===== src/rtl/uart_pkg.sv =====
// Shared UART constants: data byte width and the tagged receive-entry width.
package uart_pkg;
    localparam int UART_DATA_W  = 8;
    localparam int UART_ENTRY_W = UART_DATA_W + 1;
endpackage


===== src/rtl/uart_sync_fifo.sv =====
// Synchronous first-word-fall-through FIFO: storage array plus wrap-bit pointers.
module uart_sync_fifo #(
    parameter int WIDTH = 9,
    parameter int DEPTH = 16,
    parameter int AW    = $clog2(DEPTH)
) (
    input  logic             clk,
    input  logic             resetn,
    input  logic             push,
    input  logic [WIDTH-1:0] wdata,
    input  logic             pop,
    output logic [WIDTH-1:0] rdata,
    output logic [AW:0]      level,
    output logic             full,
    output logic             empty
);
    logic [WIDTH-1:0] mem_q [DEPTH];
    logic [AW:0]      wr_ptr_q, wr_ptr_d;
    logic [AW:0]      rd_ptr_q, rd_ptr_d;

    // Pointer advance; the extra MSB distinguishes full from empty.
    always_comb begin
        wr_ptr_d = wr_ptr_q;
        rd_ptr_d = rd_ptr_q;
        if (push) begin
            wr_ptr_d = wr_ptr_q + {{AW{1'b0}}, 1'b1};
        end else begin
            wr_ptr_d = wr_ptr_q;
        end
        if (pop) begin
            rd_ptr_d = rd_ptr_q + {{AW{1'b0}}, 1'b1};
        end else begin
            rd_ptr_d = rd_ptr_q;
        end
    end

    // Pointer registers.
    always_ff @(posedge clk or negedge resetn) begin
        if (!resetn) begin
            wr_ptr_q <= '0;
            rd_ptr_q <= '0;
        end else begin
            wr_ptr_q <= wr_ptr_d;
            rd_ptr_q <= rd_ptr_d;
        end
    end

    // Storage write; contents are deliberately left unreset.
    always_ff @(posedge clk) begin
        if (push) begin
            mem_q[wr_ptr_q[AW-1:0]] <= wdata;
        end
    end

    assign rdata = mem_q[rd_ptr_q[AW-1:0]];
    assign level = wr_ptr_q - rd_ptr_q;
    assign empty = (wr_ptr_q == rd_ptr_q);
    assign full  = (level == (AW+1)'(DEPTH));
endmodule


===== src/rtl/uart_rx_fifo.sv =====
// UART receive buffer: tags each byte with its BREAK flag, queues it and
// records dropped bytes in a sticky overflow flag.
module uart_rx_fifo
    import uart_pkg::*;
#(
    parameter int DEPTH = 16,
    parameter int AW    = $clog2(DEPTH)
) (
    input  logic                   clk,
    input  logic                   resetn,
    input  logic                   recv_valid,
    input  logic [UART_DATA_W-1:0] recv_data,
    input  logic                   recv_break,
    output logic                   rd_valid,
    input  logic                   rd_ready,
    output logic [UART_DATA_W-1:0] rd_data,
    output logic                   rd_break,
    output logic [AW:0]            level,
    output logic                   full,
    output logic                   empty,
    output logic                   overflow,
    input  logic                   clr_overflow
);
    logic                    push_s;
    logic                    pop_s;
    logic                    drop_s;
    logic [UART_ENTRY_W-1:0] head_s;
    logic                    overflow_q, overflow_d;

    uart_sync_fifo #(
        .WIDTH (UART_ENTRY_W),
        .DEPTH (DEPTH),
        .AW    (AW)
    ) u_fifo (
        .clk    (clk),
        .resetn (resetn),
        .push   (push_s),
        .wdata  ({recv_break, recv_data}),
        .pop    (pop_s),
        .rdata  (head_s),
        .level  (level),
        .full   (full),
        .empty  (empty)
    );

    // A pop in the same cycle frees a slot, so a full FIFO still accepts the byte.
    always_comb begin
        pop_s  = !empty && rd_ready;
        push_s = recv_valid && (!full || pop_s);
        drop_s = recv_valid && !push_s;
        if (drop_s) begin
            overflow_d = 1'b1;
        end else if (clr_overflow) begin
            overflow_d = 1'b0;
        end else begin
            overflow_d = overflow_q;
        end
    end

    // Sticky overflow flag.
    always_ff @(posedge clk or negedge resetn) begin
        if (!resetn) begin
            overflow_q <= 1'b0;
        end else begin
            overflow_q <= overflow_d;
        end
    end

    assign rd_valid = !empty;
    assign rd_data  = head_s[UART_DATA_W-1:0];
    assign rd_break = head_s[UART_DATA_W];
    assign overflow = overflow_q;
endmodule


===== config.mk =====
export PLATFORM = asap7
export DESIGN_NAME = uart_rx_fifo
export DESIGN_NICKNAME = d
export VERILOG_FILES = /design/src/rtl/uart_pkg.sv /design/src/rtl/uart_sync_fifo.sv /design/src/rtl/uart_rx_fifo.sv
export SDC_FILE = /design/constraint.sdc
export NUM_CORES = 1
export LEC_CHECK = 0
export BUFFER_PORTS_ARGS = -buffer_cell BUFx2_ASAP7_75t_R
export CAP_MARGIN = 20
export CORE_UTILIZATION = 31
export CORNER = WC
export DETAILED_ROUTE_END_ITERATION = 8
export PLACE_DENSITY = 0.54
export SLEW_MARGIN = 25
export SYNTH_ARGS = -nofsm -noshare
export SYNTH_HDL_FRONTEND = slang
export SYNTH_SLANG_ARGS = --single-unit

===== constraint.sdc =====
# times in ps, capacitances in fF
create_clock -name clk -period 990 [get_ports clk]
set_clock_uncertainty 10 [all_clocks]
set_input_delay 99 -clock clk [delete_from_list [all_inputs] [get_ports clk]]
set_output_delay 99 -clock clk [all_outputs]
set_load 0.5 [all_outputs]

==> results of run 1 <==
-- worst max-delay path, delay by kind of cell, from the launching register on --
family	cells	cell delay, ps
fa+ha+maj	1	45
buf+inv	2	94
flops	1	94
simple gates	4	207
compound gates	2	178
-- stage by stage --
step,hold slack [ps],util
global route,3.238,0.3080
floorplan,60.75,-
finish,8.241,0.3080
CTS,6.065,0.3080
global placement,66.60,0.2907
detailed placement,67.11,0.2934
-- power breakdown --
| part | switching, uW | internal (uW) |
|---|---|---|
| logic | 239 | 219 |
| clock network | 60.6 | 74.2 |
| registers | 40.7 | 267 |
| total | 341 | 560 |
-- area by class of cell --
type                            count  area, um2  area share
Inverter                          167      7.363     0.05957
Tie cell                           11     0.4811    0.003892
Clock inverter                      9      1.298     0.01050
Clock buffer                       23      4.330     0.03503
Tap cell                          148      4.316     0.03491
Timing Repair Buffer               50      4.418     0.03574
Multi-Input combinational cell    522      55.24      0.4469
Sequential cell                   155      46.16      0.3734
-- cell usage after synthesis (18+ instances only) --
cell type / number
NAND2x1: 81
BUFx6f: 19
INVx1: 164
AO21x1: 36
BUFx2: 64
OA21x2: 25
OAI22x1: 18
AND3x1: 60
OR3x1: 35
AO32x1: 123
BUFx3: 105
DFFHQNx1: 144
OA211x2: 66
-- metal layers --
metal  vias to the layer above  part of all wire
M7                           -                 0
M6                           0                 0
M5                           0             0.020
M4                          59             0.080
M3                         536              0.49
M2                        5054              0.41
M1                        3254                 -
-- sequential cells by signal (all words and copies together) (netlist names) --
signal and count:
u_fifo.mem_q 144, u_fifo.wr_ptr_q 5, overflow 1, u_fifo.rd_ptr_q 5
-- cell families after synthesis --
logic type,count (synthesis)
buf+inv,358
compound gates,280
simple gates,224
flops,155
xor+xnor,16
fa+ha+maj,2
other cells,1
-- worst min path at each step --
stage,depth (start not counted),slack [ps],end,from
2_1_floorplan,0,61,overflow,resetn
3_3_place_gp,1,67,u_fifo.mem_q[13][5],u_fifo.mem_q[13][5]
3_5_place_dp,1,67,u_fifo.mem_q[13][0],u_fifo.mem_q[13][0]
4_1_cts,3,6,overflow,resetn
5_1_grt,3,3,overflow,resetn
6_report,3,8,overflow,resetn
==> flow_metrics.tcl, run 1 <==
set metrics [dict create \
    synth_top_area_frac 0.3334 \
    grt_util_all_layers 0.07684 \
    wl_per_cell_um 2.886 \
    use_m3 0.1528 \
    relSlewSlack 0.2640 \
    cp-start-kind "flip-flop" \
    synth_ff_type "DFFHQNx1" \
    cp-startpoint "u_fifo.rd_ptr_q[0]" \
    ys_ff_latch 155 \
    syn_area_per_cell_um2 0.1216 \
    portBuffers 31 \
    place_ws_ps 279.6 \
    routed_wl_um 3131 \
    fin_area_um2 123.6 \
    num_rows 74 \
    worstReg2RegEnd "u_fifo.mem_q[10][6]" \
    cts_hold_buf 3 \
    grt-busiest-layer "M2" \
    maxCapViolCount 0 \
    hold_violations 0 \
    start_util 0.3138 \
    ys_types 40 \
    syn_area_um2 125.9 \
    path_clk_slew_ps 26 \
    cts_num_sinks 155 \
    post-route-worst-setup-slack_ps 134.9 \
    grt_pass1_wl_um 4534 \
    area_delta_synth_final_pct -1.841 \
    synth-xor-area-share 0.02072 \
    drc 0 \
    status "completed" \
    wl_m4_um 250 \
    wl_m3_um 1523 \
    path_cells "INVx1 > AND2x2 > FAx1 > AND2x2 > AO221x1 > AOI21x1 > OR2x2 > AND2x2 > BUFx2" \
    synth.area.top_cells "DFFHQNx1 33%, AO32x1 11%, BUFx3 7.3%, OA211x2 6.1%, INVx1 5.7%" \
    hpwl_um 2077 \
    m4_usage 0.01876 \
    p_total_uw 901.6 \
    leakage_uw 1.287 \
    core_area_um2 401.4 \
    worst_pin_slew_ps 235.5 \
    final_common_cell "INVx1" \
    cts-root-to-sink-buffers 2 \
    die_w_um 22.15 \
    grt.overflow.total 0 \
    worstSetupEndpointType "output port" \
    synth_comb_area_leader "compound AO/OA/AOI/OAI gates" \
    finalSetupTns_ps 0 \
    ys_seq_area_frac 0.3666 \
    die_h_um 22.15 \
    holdCritPathClass "in -> async" \
    gp_congestion 0.5863 \
    vias_per_cell 8.206 \
    cp.arrival_ps 746 \
    synthSimpleGateAreaFrac 0.1579 \
    dp.cells 1050 \
    vias 8903 \
    fin_nets 940 \
    synth-compound-area-share 0.2568 \
    crit_top_cell "AND2x2" \
    async_reset_ff_frac 0.07097 \
    insertion_delay_ps 128 \
    cts_tree "done" \
    drive_gt1_frac 0.2401 \
    ir_worst_vdd_mv 2.359 \
    grt_max_degree 70 \
    crit_fanout 15 \
    finalCritPeriodShare 0.8637 \
    synth_cells 1036 \
    diodes 0 \
    cts-root-buf "BUFx4" \
    slowest_stage "AOI21x1" \
    slew_viol_final 0 \
    grt_pass1_vias 7447 \
    ys_warn_count 1 \
    ant_nets 0 \
    finalCriticalPeriod_ps 855.1 \
    yosysTopAreaCell "DFFHQNx1" \
    cts_made_buffers 17 \
    cp.required_ps 881 \
    postCtsSetupBuffers 0 \
    firstDrtPassIters 4 \
    slowest_delay_ps 103 \
    p_per_area_nw_per_um2 7294 \
    cts_resized 0 \
    finalSetupViolations 0 \
    rsz0062_at_grt "false" \
    r2r_cells 10 \
    drt_iter0_markers 284 \
    dieArea_um2 490.8 \
    instances_no_fill 1085 \
    fillerInstances 1894 \
    postPlaceCellArea_um2 117.8 \
    grtUsagem2 0.1858 \
    critical_path_class "reg -> out" \
    m2_length_um 1293 \
    final_cell_mix "164 x INVx1, 144 x DFFHQNx1, 123 x AO32x1" \
    r2r_setup_slack_ps 268 \
    ios 32 \
    synthAdderAreaFrac 0.003242 \
    h-tree-depth 4 \
    fmaxAchievable_mhz 1169 \
    reg2reg_from "u_fifo.rd_ptr_q[0]" \
    critPathCapture "full" \
]
Note: power is estimated with default switching activity, not from simulation.
==> run 2: changes to the inputs <==
- ABC_AREA: unset -> 1
- PLACE_DENSITY: 0.54 -> unset
- PLACE_DENSITY_LB_ADDON: unset -> 0.2
==> flow_metrics.tcl, run 2 <==
set metrics [dict create \
    status "completed" \
    pwr-share-clk 0.197 \
    worst_pin_slew_ps 229.9 \
    grt_pass1_wl_um 5006 \
    slowest_stage "FAx1" \
    wl_per_cell_um 2.583 \
    drive_gt1_frac 0.1969 \
    slew_viol_final 0 \
    grt.overflow.total 0 \
    num_rows 79 \
    holdCritPathClass "in -> reg" \
    leakage_uw 1.544 \
    hold_violations 0 \
    finalSetupViolations 0 \
    die_w_um 23.42 \
    async_reset_ff_frac 0.07097 \
    path_clk_slew_ps 19 \
    ys_types 29 \
    grt_pass1_vias 8222 \
    firstDrtPassIters 3 \
    die_h_um 23.42 \
    ys_seq_area_frac 0.3245 \
    cts_made_buffers 17 \
    ys_warn_count 1 \
    postPlaceCellArea_um2 143.8 \
    synth_cells 1126 \
    cp-start-kind "flip-flop" \
    power.share.sequential 0.303 \
    syn_area_per_cell_um2 0.1263 \
    h-tree-depth 4 \
    maxCapViolCount 0 \
    p_sw_frac 0.3883 \
    crit_top_cell "OAI21x1" \
    finalCriticalPeriod_ps 816.6 \
    cts-root-to-sink-buffers 2 \
    vias 9284 \
    portBuffers 31 \
    path_cells "INVx1 > NOR2x1 > FAx1 > INVx1 > NAND3x1 > OAI21x1 > INVx2 > OAI21x1 > BUFx6f > BUFx16f > BUFx16f > OAI21x1 > NAND2x1" \
    core_area_um2 456.1 \
    finalSetupTns_ps 0 \
    synth_top_area_frac 0.2952 \
    cts-root-buf "BUFx8" \
    relSlewSlack 0.2816 \
    syn_area_um2 142.2 \
    crit_fanout 28 \
    cp.required_ps 1067 \
    drt_iter0_markers 141 \
    comb_power_share 0.500 \
    cts_tree "done" \
    ant_nets 0 \
    largest_reg_flops 144 \
    finalCritPeriodShare 0.8248 \
    power.internal_uw 596.2 \
    rsz0062_at_grt "false" \
    synth_ff_type "DFFHQNx1" \
    ir_worst_vdd_mv 2.350 \
    grt_util_all_layers 0.07444 \
    ios 32 \
    final_common_cell "INVx1" \
    yosysTopAreaCell "DFFHQNx1" \
    critical_path_class "reg -> reg" \
    vias_per_cell 7.136 \
    slowest_delay_ps 134 \
    routed_wl_um 3360 \
    start_util 0.3119 \
    cp.arrival_ps 894 \
    final_cell_mix "175 x INVx1, 168 x OAI21x1, 158 x NAND2x1" \
    gp_congestion 0.5426 \
    dieArea_um2 548.5 \
    regArea_um2 46.16 \
    area_delta_synth_final_pct 7.903 \
    synth.most_common_cell "INVx1" \
    fillerInstances 2168 \
    p_per_area_nw_per_um2 6366 \
    cts_resized 0 \
    insertion_delay_ps 114 \
    switchingPower_uw 379.4 \
    diodes 0 \
    fin_nets 1146 \
    synthTopCellsByCount "177 x INVx1, 168 x OAI21x1, 158 x NAND2x1" \
    fin_area_um2 153.5 \
    drc 0 \
    cts_num_sinks 155 \
    worstSetupEndpointType "flip-flop" \
    grt_max_degree 70 \
    multi_input_area_um2 79.83 \
    hpwl_um 2143 \
    synth.area.top_cells "DFFHQNx1 30%, NAND3x1 16%, OAI21x1 14%, NAND2x1 9.7%, OA21x2 5.7%" \
    ys_ff_latch 155 \
    fmaxAchievable_mhz 1225 \
]
## run 2: cell count changes after synthesis, moves of 16 or more
cell,before,now
OA21x2,25,80
NAND2x1,81,158
BUFx3,105,32
OR3x1,35,0
OA211x2,66,0
AO32x1,123,1
AND3x1,60,16
OAI21x1,1,168
OAI22x1,18,2
NAND3x1,0,145
AO21x1,36,54
## run 2: repair_timing
item | CTS | global route
hold buffers | 2 | 0
setup buffers | 0 | 0
endpoints found under the hold margin | 11 | 0
## run 2: kinds of logic (layout without fill, tap and decap cells)
kind of cell,after synthesis,count (layout),synth area share
and+or+nand+nor,362,362,0.2979
AOI/OAI and AO/OA,322,322,0.2481
buffers and inverters,273,280,0.1140
DFF,155,155,0.3245
xor gates and xnor gates,11,11,0.01240
adders and majority gates,2,2,0.002870
other,1,11,0.0003075
## run 2: layout make-up
class | instances | share of cell area
Clock inverter | 6 | 0.003135
Clock buffer | 26 | 0.04788
Inverter | 178 | 0.05101
Timing Repair Buffer | 70 | 0.04398
Tap cell | 158 | 0.03002
Multi-Input combinational cell | 697 | 0.5201
Tie cell | 11 | 0.003135
Sequential cell | 155 | 0.3007
## run 2: layer usage
layer	GRT usage	wire length, um
M2	0.1910	1541
M3	0.1450	1629
M4	0.01440	144
M5	0.01138	44
M6	0	0
M7	0	0
## run 2: through the flow
step	hold slack, ps	setup slack (ps)	total power (uW)	std cells	utilization
2_1_floorplan	60.75	274.7	712.8	1136	-
3_3_place_gp	80.30	212.6	785.4	1255	0.3142
4_1_cts	4.318	193.6	981.7	1293	0.3328
3_5_place_dp	80.84	197.5	789.6	1259	0.3153
6_report	8.980	173.4	977.1	1301	0.3365
5_1_grt	5.120	137.4	1018	1301	0.3365
## run 2: power groups by stage
stage               clock network (uW)  registers (uW)  logic [uW]
floorplan                            0             296         417
global placement                     0             304         482
detailed placement                   0             301         488
CTS                                195             297         490
global route                       200             300         518
finish                             193             296         488
## run 2: worst max-delay path: cells and delay by family, from the launching register on
| family | cells | cell delay [ps] |
|---|---|---|
| AO/OA/AOI/OAI | 3 | 125 |
| adder cells (fa/ha/maj) | 1 | 134 |
| flip-flops | 1 | 114 |
| AND/OR/NAND/NOR | 3 | 95 |
| buffers and inverters | 6 | 282 |
## run 2: final timing paths
kind                       depth (start not counted)                   to          startpoint  slack (ps)
hold reg to reg                                    3   u_fifo.mem_q[9][3]  u_fifo.mem_q[9][3]          81
setup reg to reg                                  13  u_fifo.mem_q[12][2]  u_fifo.wr_ptr_q[0]         173
min in group asynchronous                          3             overflow              resetn          23
max in group asynchronous                          3   u_fifo.rd_ptr_q[3]              resetn         911
setup / recovery                                  13  u_fifo.mem_q[12][2]  u_fifo.wr_ptr_q[0]         173
hold / removal                                     3             overflow        clr_overflow           9
==> run 3: changes to the inputs <==
- clock period: 990 -> 710 ps (I/O delays scaled with it)
==> flow_metrics.tcl, run 3 (same netlist as run 2, synthesis figures left out) <==
set metrics [dict create \
    cts_made_buffers 17 \
    p_per_area_nw_per_um2 8887 \
    ir_worst_vdd_mv 3.531 \
    vias 9673 \
    grt_max_degree 34 \
    firstDrtPassIters 4 \
    routed_wl_um 3524 \
    portBuffers 31 \
    holdCritPathClass "in -> reg" \
    status "completed" \
    finalCritPeriodShare 0.9640 \
    cts-root-buf "BUFx8" \
    grt_util_all_layers 0.07794 \
    drt_iter0_markers 153 \
    critical_path_class "reg -> out" \
    path_clk_slew_ps 19 \
    m2_length_um 1565 \
    ios 32 \
    cts-root-to-sink-buffers 2 \
    hold_violations 0 \
    worst_pin_slew_ps 235.8 \
    grt_pass1_wl_um 5211 \
    final_common_cell "INVx1" \
    maxCapViolCount 0 \
    h-tree-depth 4 \
    cp-start-kind "flip-flop" \
    start_util 0.3119 \
    cp.arrival_ps 603 \
    final_cell_mix "176 x INVx1, 168 x OAI21x1, 158 x NAND2x1" \
    drive_gt1_frac 0.2212 \
    cp.required_ps 629 \
    p_total_uw 1394 \
    leakage_uw 1.609 \
    area_delta_synth_final_pct 10.28 \
    wl_per_cell_um 2.634 \
    fillerInstances 2190 \
    ant_nets 0 \
    crit_fanout 21 \
    largest_reg_flops 144 \
    core_area_um2 456.1 \
    slew_viol_final 0 \
    grt.overflow.total 0 \
    die_h_um 23.42 \
    num_rows 79 \
    vias_per_cell 7.229 \
    relSlewSlack 0.2632 \
    die_w_um 23.42 \
    finalCriticalPeriod_ps 684.4 \
    insertion_delay_ps 116 \
    finalSetupTns_ps 0 \
    cts_tree "done" \
    finalSetupViolations 0 \
    wl_m3_um 1722 \
    hpwl_um 2305 \
    cts_num_sinks 155 \
    fmaxAchievable_mhz 1461 \
    gp_congestion 0.5489 \
    drc 0 \
    worstSetupEndpointType "output port" \
    diodes 0 \
    wl_m4_um 186 \
    fin_nets 1183 \
    dieArea_um2 548.5 \
    grt_pass1_vias 8547 \
    rsz0062_at_grt "false" \
]
## run 3: cell count changes in the layout (fill, tap and decap cells not counted), sizes merged
cell  delta
INV      -1
BUF     +38
## run 3: final timing paths
| kind | start | end | slack (ps) | cells past startpoint |
|---|---|---|---|---|
| max | u_fifo.rd_ptr_q[0] | rd_data[4] | 26 | 11 |
| max in group asynchronous | resetn | u_fifo.wr_ptr_q[0] | 635 | 4 |
| min reg2reg | u_fifo.mem_q[14][6] | u_fifo.mem_q[14][6] | 81 | 3 |
| max reg2reg | u_fifo.rd_ptr_q[0] | u_fifo.mem_q[9][7] | 40 | 12 |
| min in group asynchronous | resetn | overflow | 17 | 4 |
| min | rd_ready | u_fifo.rd_ptr_q[0] | 6 | 3 |
## run 3: final cells by class
type	count	area (um2)	share of cell area
Multi-Input combinational cell	697	79.83	0.5089
Timing Repair Buffer	107	9.842	0.06274
Sequential cell	155	46.16	0.2943
Tap cell	158	4.607	0.02937
Inverter	178	7.815	0.04982
Tie cell	11	0.4811	0.003067
Clock inverter	5	0.4228	0.002695
Clock buffer	27	7.713	0.04917
## run 3: worst max-delay path: stages, from the launching register on
cell and delay (ps):
DFFASRHQNx1 98, BUFx10 51, INVx2 23, BUFx6f 37, BUFx12f 37, OA21x2 38, OA21x2 36, AO21x1 26
OA21x2 35, OAI21x1 20, NAND2x1 31, BUFx2 32
## run 3: repair_timing
item                       CTS  global route
cloned                       1             0
hold buffers                 6             1
setup endpoints to repair    9            28
pin swaps                    0             1
setup buffers                1             1
hold endpoints to repair    12             2
gates resized for setup      4             4
## run 3: layer usage
metal,GRT usage,vias up,part of all wire
M3,0.1540,322,0.49
M1,-,3687,-
M7,0,-,0
M5,0.01239,0,0.014
M4,0.01818,57,0.053
M2,0.1939,5607,0.44
M6,0,0,0
## run 3: through the flow
| step | utilization | hold slack, ps | std cells | setup slack, ps | instance area (um2) |
|---|---|---|---|---|---|
| global placement | 0.3214 | 74.75 | 1289 | 70.51 | 146.6 |
| floorplan | - | 32.75 | 1136 | 1.101 | 142.7 |
| detailed placement | 0.3214 | 75.48 | 1289 | 55.40 | 146.6 |
| CTS | 0.3408 | 3.092 | 1329 | 16.18 | 155.4 |
| finish | 0.3439 | 6.457 | 1338 | 25.56 | 156.9 |
| global route | 0.3439 | 0.3572 | 1338 | 1.483 | 156.9 |
## run 3: where the power goes
group | total [uW] | switching, uW | internal [uW]
combinational | 708 | 414 | 292
sequential | 407 | 30.6 | 376
clock | 279 | 94.4 | 185
total | 1390 | 539 | 853
